===== config.mk =====
export PLATFORM = ihp-sg13g2
export DESIGN_NAME = argmax_layer
export DESIGN_NICKNAME = d
export VERILOG_FILES = /design/src/rtl/argmax_layer_pkg.sv /design/src/rtl/argmax_compare_unit.sv /design/src/rtl/argmax_layer.sv
export SDC_FILE = /design/constraint.sdc
export NUM_CORES = 1
export LEC_CHECK = 0
export ABC_AREA = 1
export BUFFER_PORTS_ARGS = -buffer_cell sg13g2_buf_2
export CORE_UTILIZATION = 50
export CTS_BUF_LIST = sg13g2_buf_8 sg13g2_buf_16
export CTS_CLUSTER_DIAMETER = 100
export DETAILED_ROUTE_END_ITERATION = 12
export GPL_TIMING_DRIVEN = 0
export PLACE_DENSITY = 0.73
export REMOVE_ABC_BUFFERS = 1
export SLEW_MARGIN = 20
export SYNTH_ARGS = -nofsm -noshare
export SYNTH_HDL_FRONTEND = slang
export SYNTH_SLANG_ARGS = --single-unit

===== constraint.sdc =====
create_clock -name clk_i -period 2.1 [get_ports clk_i]
set_clock_uncertainty 0.05 [all_clocks]
set_input_delay 0.42 -clock clk_i [delete_from_list [all_inputs] [get_ports clk_i]]
set_output_delay 0.42 -clock clk_i [all_outputs]
set_load 0.005 [all_outputs]

===== src/rtl/argmax_layer_pkg.sv =====
// Shared types for the argmax classification head.
// Optional feature macro: ARGMAX_MARGIN_EN (best-minus-second margin output).
package argmax_layer_pkg;

   localparam int unsigned WORD_SIZE_DEF = 16;

   typedef enum logic [1:0] {
      IDLE,
      SCAN,
      DONE
   } argmax_state_t;

   typedef logic signed [WORD_SIZE_DEF-1:0] word_t;

   // Class index width, never narrower than one bit.
   function automatic int unsigned clog2_min1(input int unsigned n);
      return (n <= 1) ? 1 : $clog2(n);
   endfunction

endpackage


===== src/rtl/argmax_compare_unit.sv =====
// Single-element compare/update step shared by every position of the scan.
// Optional feature macro: ARGMAX_MARGIN_EN (tracks second-best value).
module argmax_compare_unit
   import argmax_layer_pkg::*;
#(
   parameter int unsigned WORD_SIZE  = WORD_SIZE_DEF,
   parameter int unsigned CLASS_BITS = 4
) (
   input  logic signed [WORD_SIZE-1:0]  best_i,
   input  logic        [CLASS_BITS-1:0] best_idx_i,
`ifdef ARGMAX_MARGIN_EN
   input  logic signed [WORD_SIZE-1:0]  second_i,
   output logic signed [WORD_SIZE-1:0]  second_c_o,
`endif
   input  logic signed [WORD_SIZE-1:0]  elem_i,
   input  logic        [CLASS_BITS-1:0] idx_i,
   output logic signed [WORD_SIZE-1:0]  best_c_o,
   output logic        [CLASS_BITS-1:0] best_idx_c_o
);

   // Strict signed compare so ties keep the earlier (lower) index.
   always_comb begin
      best_c_o     = best_i;
      best_idx_c_o = best_idx_i;
`ifdef ARGMAX_MARGIN_EN
      second_c_o   = second_i;
`endif
      if (elem_i > best_i) begin
         best_c_o     = elem_i;
         best_idx_c_o = idx_i;
`ifdef ARGMAX_MARGIN_EN
         second_c_o   = best_i;
      end else if (elem_i > second_i) begin
         second_c_o   = elem_i;
`endif
      end
   end

endmodule


===== src/rtl/argmax_layer.sv =====
// Sequential argmax over a captured logit vector, one element per cycle.
// Optional feature macro: ARGMAX_MARGIN_EN (adds margin_o = best - second, saturated).
module argmax_layer
   import argmax_layer_pkg::*;
#(
   parameter int unsigned WORD_SIZE   = WORD_SIZE_DEF,
   parameter int unsigned OUTPUT_SIZE = 10,
   parameter int unsigned CLASS_BITS  = clog2_min1(OUTPUT_SIZE)
) (
   input  logic                             clk_i,
   input  logic                             reset_i,
   input  logic [OUTPUT_SIZE*WORD_SIZE-1:0] data_i,
   input  logic                             valid_i,
   output logic                             yumi_o,
   output logic [CLASS_BITS-1:0]            class_o,
   output logic [WORD_SIZE-1:0]             score_o,
`ifdef ARGMAX_MARGIN_EN
   output logic [WORD_SIZE-1:0]             margin_o,
`endif
   output logic                             valid_o,
   input  logic                             ready_i
);

   localparam int unsigned VEC_W = OUTPUT_SIZE * WORD_SIZE;

   argmax_state_t                state_q, state_d;
   logic [CLASS_BITS-1:0]        idx_q, idx_d;
   logic [VEC_W-1:0]             vec_q, vec_d;
   logic signed [WORD_SIZE-1:0]  best_q, best_d;
   logic [CLASS_BITS-1:0]        best_idx_q, best_idx_d;
   logic [CLASS_BITS-1:0]        class_q, class_d;
   logic [WORD_SIZE-1:0]         score_q, score_d;
   logic                         valid_q, valid_d;
   logic                         yumi_c;
   logic                         capture_c;
   logic signed [WORD_SIZE-1:0]  elem_c;
   logic signed [WORD_SIZE-1:0]  cmp_best_c;
   logic [CLASS_BITS-1:0]        cmp_idx_c;

`ifdef ARGMAX_MARGIN_EN
   localparam logic signed [WORD_SIZE-1:0] WORD_MIN  = {1'b1, {(WORD_SIZE-1){1'b0}}};
   localparam logic signed [WORD_SIZE-1:0] WORD_MAX  = {1'b0, {(WORD_SIZE-1){1'b1}}};
   localparam logic signed [WORD_SIZE:0]   WIDE_MAX  = {2'b00, {(WORD_SIZE-1){1'b1}}};

   logic signed [WORD_SIZE-1:0]  second_q, second_d;
   logic [WORD_SIZE-1:0]         margin_q, margin_d;
   logic signed [WORD_SIZE-1:0]  cmp_second_c;
   logic signed [WORD_SIZE:0]    diff_c;
   logic [WORD_SIZE-1:0]         margin_sat_c;

   // Margin of the final scan step, widened by one bit then clamped.
   always_comb begin
      diff_c       = {cmp_best_c[WORD_SIZE-1], cmp_best_c} - {cmp_second_c[WORD_SIZE-1], cmp_second_c};
      margin_sat_c = diff_c[WORD_SIZE-1:0];
      if (diff_c > WIDE_MAX) begin
         margin_sat_c = WORD_MAX;
      end
   end
`endif

   // Element currently under inspection from the captured vector.
   assign elem_c = vec_q[int'(idx_q)*WORD_SIZE +: WORD_SIZE];

   argmax_compare_unit #(
      .WORD_SIZE  (WORD_SIZE),
      .CLASS_BITS (CLASS_BITS)
   ) u_cmp (
      .best_i       (best_q),
      .best_idx_i   (best_idx_q),
`ifdef ARGMAX_MARGIN_EN
      .second_i     (second_q),
      .second_c_o   (cmp_second_c),
`endif
      .elem_i       (elem_c),
      .idx_i        (idx_q),
      .best_c_o     (cmp_best_c),
      .best_idx_c_o (cmp_idx_c)
   );

   // Next-state and datapath control; capture can happen from IDLE or DONE.
   always_comb begin
      state_d    = state_q;
      idx_d      = idx_q;
      vec_d      = vec_q;
      best_d     = best_q;
      best_idx_d = best_idx_q;
      class_d    = class_q;
      score_d    = score_q;
      valid_d    = valid_q;
      yumi_c     = 1'b0;
      capture_c  = 1'b0;
`ifdef ARGMAX_MARGIN_EN
      second_d   = second_q;
      margin_d   = margin_q;
`endif
      case (state_q)
         IDLE: begin
            yumi_c    = valid_i;
            capture_c = valid_i;
         end
         SCAN: begin
            idx_d      = idx_q + CLASS_BITS'(1);
            best_d     = cmp_best_c;
            best_idx_d = cmp_idx_c;
`ifdef ARGMAX_MARGIN_EN
            second_d   = cmp_second_c;
`endif
            if (idx_q == CLASS_BITS'(OUTPUT_SIZE - 1)) begin
               state_d = DONE;
               valid_d = 1'b1;
               class_d = cmp_idx_c;
               score_d = cmp_best_c;
`ifdef ARGMAX_MARGIN_EN
               margin_d = margin_sat_c;
`endif
            end
         end
         DONE: begin
            if (ready_i) begin
               if (valid_i) begin
                  yumi_c    = 1'b1;
                  capture_c = 1'b1;
               end else begin
                  state_d = IDLE;
                  valid_d = 1'b0;
               end
            end
         end
         default: begin
            state_d = IDLE;
            valid_d = 1'b0;
         end
      endcase

      if (capture_c) begin
         vec_d      = data_i;
         best_d     = data_i[WORD_SIZE-1:0];
         best_idx_d = '0;
         idx_d      = CLASS_BITS'(1);
`ifdef ARGMAX_MARGIN_EN
         second_d   = WORD_MIN;
`endif
         if (OUTPUT_SIZE == 1) begin
            state_d = DONE;
            valid_d = 1'b1;
            class_d = '0;
            score_d = data_i[WORD_SIZE-1:0];
`ifdef ARGMAX_MARGIN_EN
            margin_d = WORD_MAX;
`endif
         end else begin
            state_d = SCAN;
            valid_d = 1'b0;
         end
      end
   end

   // State and datapath registers.
   always_ff @(posedge clk_i or negedge reset_i) begin
      if (!reset_i) begin
         state_q    <= IDLE;
         idx_q      <= '0;
         vec_q      <= '0;
         best_q     <= '0;
         best_idx_q <= '0;
         class_q    <= '0;
         score_q    <= '0;
         valid_q    <= 1'b0;
`ifdef ARGMAX_MARGIN_EN
         second_q   <= '0;
         margin_q   <= '0;
`endif
      end else begin
         state_q    <= state_d;
         idx_q      <= idx_d;
         vec_q      <= vec_d;
         best_q     <= best_d;
         best_idx_q <= best_idx_d;
         class_q    <= class_d;
         score_q    <= score_d;
         valid_q    <= valid_d;
`ifdef ARGMAX_MARGIN_EN
         second_q   <= second_d;
         margin_q   <= margin_d;
`endif
      end
   end

   assign yumi_o  = reset_i & yumi_c;
   assign class_o = class_q;
   assign score_o = score_q;
   assign valid_o = valid_q;
`ifdef ARGMAX_MARGIN_EN
   assign margin_o = margin_q;
`endif

endmodule


# After elaboration in Yosys (flattened, before gate mapping)
# Index checks and enable logic that the tools add are counted.
# totals
rom_bits	0
ramBits	0
ff_bits	207
memories	0
latchBits	0
word_cells	44
# classes
muxes	21
add_sub_neg	1
mul	0
shift	1
magnitude_cmp	1
bitwise	1
n_eq_ne	7
n_div	0
n_reduce_logical	4
# op_table
op	count
160-bit by 9-bit variable part select with 16-bit output	1
16-bit two-way mux	3
4-bit two-way mux	5
16-bit > comparator	1
3-bit != test (second input constant)	3
2-bit two-way mux	4
1-bit two-way mux	6
2-bit one-hot mux with 3 select lines	1
4-bit by 1-bit adder with 4-bit output (second input constant)	1
4-bit == test (second input constant)	1
4-bit AND reduction	1
1-bit one-hot mux with 3 select lines	1
2-bit by 1-bit == test with 1-bit output (second input constant)	1
2-bit == test (second input constant)	1
2-bit zero test	1
2-bit != test (second input constant)	1
1-bit one-hot mux with 2 select lines	1
2-bit AND reduction	1
2-bit nonzero test	1
1-bit bitwise AND	1

# Longest topological paths before layout
# depth
depth_word	5
depth_mapped	23
mapped_depth_nobuf	19

# Hierarchy
# From an unflattened synthesis, not the netlist that was laid out.
# unflattened
hier_cells	1056
area_unflattened_um2	19277.8
# by_module_without_submodules
mod	cells_per_inst	instances	area_each_um2
argmax_layer	913	1	17993.4
argmax_compare_unit	143	1	1284.4

# Worst setup path before layout
# OpenSTA, ideal clock, no wires.
# synth_timing
path_kind	reg2reg
start	register idx_q[0]
end	register best_q[13]
path_stages_with_launch	22
synth_period_minus_slack_ns	1.712
n_path_buf	6
required_ns	1.932
setup_time_ns	0.118
path_slack_ns	0.388
arrival_ns	1.544
path_cell_list	dfrbpq_1 buf_16 buf_16 buf_16 buf_16 o21ai_1 nand3_1 nand3_1 nand2_2 nand2_1 nand2_2 nor2_1 nand2_2 nor2_2 nand2_2 nand2_2 nand2_2 buf_8 buf_16 nand2_2 nand3_1 nand2_2
# synth_between
elab_chain_len	5
# synth_rtl
item	line_no	source
start: declaration	argmax_layer.sv:27	logic [CLASS_BITS-1:0] idx_q, idx_d;
start signal: assignment	argmax_layer.sv:175	idx_q <= idx_d;
160-bit by 9-bit variable part select with 16-bit output *	argmax_layer.sv:62	assign elem_c = vec_q[int'(idx_q)*WORD_SIZE +: WORD_SIZE];
16-bit > comparator	argmax_compare_unit.sv:28	if (elem_i > best_i) begin
16-bit two-way mux *	argmax_compare_unit.sv:28	
16-bit two-way mux *	argmax_layer.sv:96	case (state_q)
16-bit two-way mux *	argmax_layer.sv:135	if (capture_c) begin
end signal: assignment	argmax_layer.sv:177	best_q <= best_d;
end: declaration	argmax_layer.sv:29	logic signed [WORD_SIZE-1:0] best_q, best_d;
# Every way passes the cells marked *; elsewhere a longest branch is shown, timed or not. The select of a mux whose other input is x is not followed.
# A chain may end at the register's enable or synchronous reset.

# Worst setup path after layout
# layout_timing
start	register idx_q[0]
end	register score_q[0], in the netlist score_o[0]
# layout_between
elab_chain_len	3
word_cells_on_any_way	5
# layout_rtl
item	line_no	source
160-bit by 9-bit variable part select with 16-bit output	argmax_layer.sv:62	
16-bit > comparator	argmax_compare_unit.sv:28	
16-bit two-way mux	argmax_compare_unit.sv:28	
end signal: assignment	argmax_layer.sv:180	score_q <= score_d;
end: declaration	argmax_layer.sv:32	logic [WORD_SIZE-1:0] score_q, score_d;
# Parallel ways exist; a longest one is shown, timed or not.

==> impl_metrics.py <==
metrics = {
    "run_status": {
        "outcome": "finished with violations",
        "failed_checks": "negative setup slack",
    },
    "timing": {
        "finalSetupViolCount": 38,
        "rsz0062_at_grt": "true",
        "timing.fmax_mhz": 445.8,
        "fin_crit_ns": 2.243,
        "whs_ns": 0.2390,
        "finalHoldViolations": 0,
        "slew_viol_final": 0,
        "setup_ws_ns": -0.1433,
        "fin_crit_sh_pct": 106.8,
        "setup_tns_ns": -3.912,
        "worst_slew_pin_slew_ns": 0.3076,
        "fanout_violations": 0,
        "maxSlewHeadroom_pct": 87.73,
    },
    "setup_path": {
        "critPathMostFrequentCell": "nand2_2",
        "r2r-start": "idx_q[0]",
        "setup.worst_path.start": "idx_q[0]",
        "r2r_cells": 23,
        "cp-endpoint": "score_o[0]",
        "timing.rr.end": "score_o[0]",
        "cp_cell_sequence": "buf_8 -> buf_16 -> nand2_2 -> inv_8 -> buf_8 -> nand2_1 -> nand3_1 -> nand3_1 -> nand2_2 -> inv_2 -> nand2_1 -> nand2_2 -> nor2_2 -> nand3_1 -> nor2_2 -> nor2_2 -> nand2_2 -> buf_8 -> nand2_2 -> buf_8 -> nand2_2 -> nand3_1 -> nand2_1",
        "worstPathMaxFanout": 8,
        "start_kind": "flop",
        "reg2reg_slack_ns": -0.14,
        "required_ns": 2.23,
        "cp_slowest_cell": "dfrbpq_2",
        "crit_family": "simple AND/OR/NAND/NOR gates",
        "critPathBufInv": 7,
        "arrival_ns": 2.37,
        "slowest_delay_ns": 0.29,
        "end_kind": "flop",
        "cp.depth": 23,
        "path_class": "flop to flop",
    },
    "cells_and_area": {
        "area_delta_synth_final_pct": 20.66,
        "diodes": 0,
        "n_fill_cell": 1932,
        "multi_input_area_mm2": 0.007472,
        "drive_above_1_share_pct": 26.28,
        "final_cell_count_no_fill": 1408,
        "seq_area_mm2": 0.01010,
        "layout.nets": 1571,
    },
    "drt": {
        "route.metal3.wl_um": 20290,
        "routed_via_density": 6.115,
        "routed_wl_um": 44660,
        "drc": 0,
        "wl_metal4_um": 1380,
        "dr.first_iter.drc_count": 600,
        "num_vias": 8610,
        "wirelength_metal2_um": 22980,
        "antenna_left": 0,
        "wl_per_cell_um": 31.72,
        "drtPass1Iterations": 5,
    },
    "logic_synthesis": {
        "synth_area_leader_cell": "dfrbpq_1",
        "synthesis.area_mm2": 0.01916,
        "ys_top_cells_by_count": "206 x dfrbpq_1, 178 x nand2_1, 127 x nand3_1, 116 x mux2_1, 91 x a21oi_1",
        "synth_top_area_share_pct": 52.68,
        "yosys-top-cells-area": "dfrbpq_1 53%, mux2_1 11%, nand2_1 6.7%",
        "ys_types": 27,
        "yosysSeqAreaShare_pct": 52.68,
        "synth.ff_latch_count": 206,
        "synth.most_common_cell": "dfrbpq_1",
        "synthCells": 1090,
        "syn_area_per_cell_um2": 17.58,
        "synth_ff_type": "dfrbpq_1",
        "yosys_warnings": 1,
    },
    "pwr": {
        "finalPower_mw": 19.49,
        "pwr_density_cell_mw_per_mm2": 843.2,
        "ir_drop_mv": 13.04,
        "p_leak_nw": 1084,
    },
    "floorplanning": {
        "die_y_um": 230.7,
        "design.die.area_mm2": 0.05324,
        "chipWidth_um": 230.7,
        "rows": 51,
        "initial_core_util_pct": 50.87,
        "coreArea_mm2": 0.03766,
        "io_pins": 186,
        "taps": 0,
    },
    "place": {
        "gp_congestion": 0.5372,
        "dp_hpwl_um": 34720,
        "dp_cells": 1355,
        "io_buffers": 185,
    },
    "global_routing": {
        "grt_pass1_wl_um": 66600,
        "antenna_found_initial": 0,
        "grt_usage_pct": 10.83,
        "grt_pass1_vias": 9101,
        "grt_overflow": 0,
        "grt_start_max_net_pins": 9,
    },
    "cts": {
        "cts_htree_levels": 2,
        "cts_tree": "done",
        "cts.clk_slew.worst_paths_ns": 0.03,
        "clock_latency_ns": 0.31,
        "numCtsBuffers": 31,
        "root_buffer": "buf_8",
        "clock_path_buffers": 3,
        "clkSinkCount": 206,
    },
    "job": {
        "drv_cap": 0,
    },
    "hold_path": {
        "hp-class": "flop to flop",
    },
}
-- stage by stage --
| stage | setup WS (ns) | instance area (um^2) | utilization, % |
|---|---|---|---|
| CTS | -0.1086 | 23000 | 61.06 |
| global placement | -7.489 | 19700 | 52.32 |
| floorplan | -4.503 | 18030 | - |
| detailed placement | -1.873 | 20760 | 55.13 |
| global route | -0.3291 | 23120 | 61.38 |
| finish | -0.1433 | 23120 | 61.38 |
-- layer usage --
metal / global-route usage, % / up-vias / share of wire, %
Metal1: - / 4420 / -
Metal3: 17.80 / 192 / 45
Metal4: 0.3821 / 2 / 3.1
Metal2: 26.01 / 3996 / 51
Metal5: 0 / - / 0.025
-- sequential cells by signal, summed over array words and instances (netlist names) --
signal      cells
vec_q         160
best_q         16
score_o        16
best_idx_q      4
class_o         4
idx_q           4
state_q         1
valid_o         1
-- how the worst min path moves through the flow --
stage,start,end,slack (ns),cells after the start
after floorplan,vec_q[65],vec_q[65],0.22,2
after global placement,score_o[15],score_o[15],0.23,2
after detailed placement,vec_q[65],vec_q[65],0.23,2
after CTS,data_i[7],vec_q[7],0.22,3
after global routing,data_i[7],vec_q[7],0.22,3
final,vec_q[95],vec_q[95],0.24,2
-- worst min-delay path, delay by kind of cell, from the launching register on --
kind / cells / cell delay, ns
AOI/OAI and AO/OA: 1 / 0.05
DFF: 1 / 0.16
buffers and inverters: 1 / 0.04
-- area by class of cell --
cell class              instances  share of cell area [%]
flip-flops and latches        206                   43.68
repair buffers                350                   15.42
clock buffers                  33                   6.004
multi-input cells             722                   32.32
inverters                      96                   2.543
clock inverters                 1                 0.03139
-- timing repair --
item                                   CTS  global route
endpoints found under the hold margin    0             0
cloned                                   0             0
setup buffers                           28             3
gates resized for setup                135            20
hold buffers                             0             0
pin swaps                               25            15
setup endpoints to repair               43            43
-- cells in the final DEF, fill, tap and decap left out, types with 27 or more instances in the layout --
cell type and instances:
a21oi_1 89, buf_1 105, buf_16 34, buf_2 209, buf_8 27, dfrbpq_1 203
inv_1 87, mux2_1 116, nand2_1 155, nand2_2 54, nand2b_1 28, nand3_1 127
nor2_1 47, o21ai_1 37
-- where the power goes --
group | switching, mW | total (mW) | internal (mW)
sequential | 0.603 | 8.50 | 7.90
clock | 1.16 | 3.26 | 2.10
combinational | 4.16 | 7.73 | 3.57
total | 5.92 | 19.5 | 13.6
-- cell families (layout without fill, tap and decap cells) --
kind of cell	after synthesis	count (layout)	share of synthesized area (%)
simple gates	452	452	19.78
flops	206	206	52.68
buf+inv	162	480	8.912
compound gates	154	154	7.649
mux	116	116	10.99
Note: power is estimated with default switching activity, not from simulation.
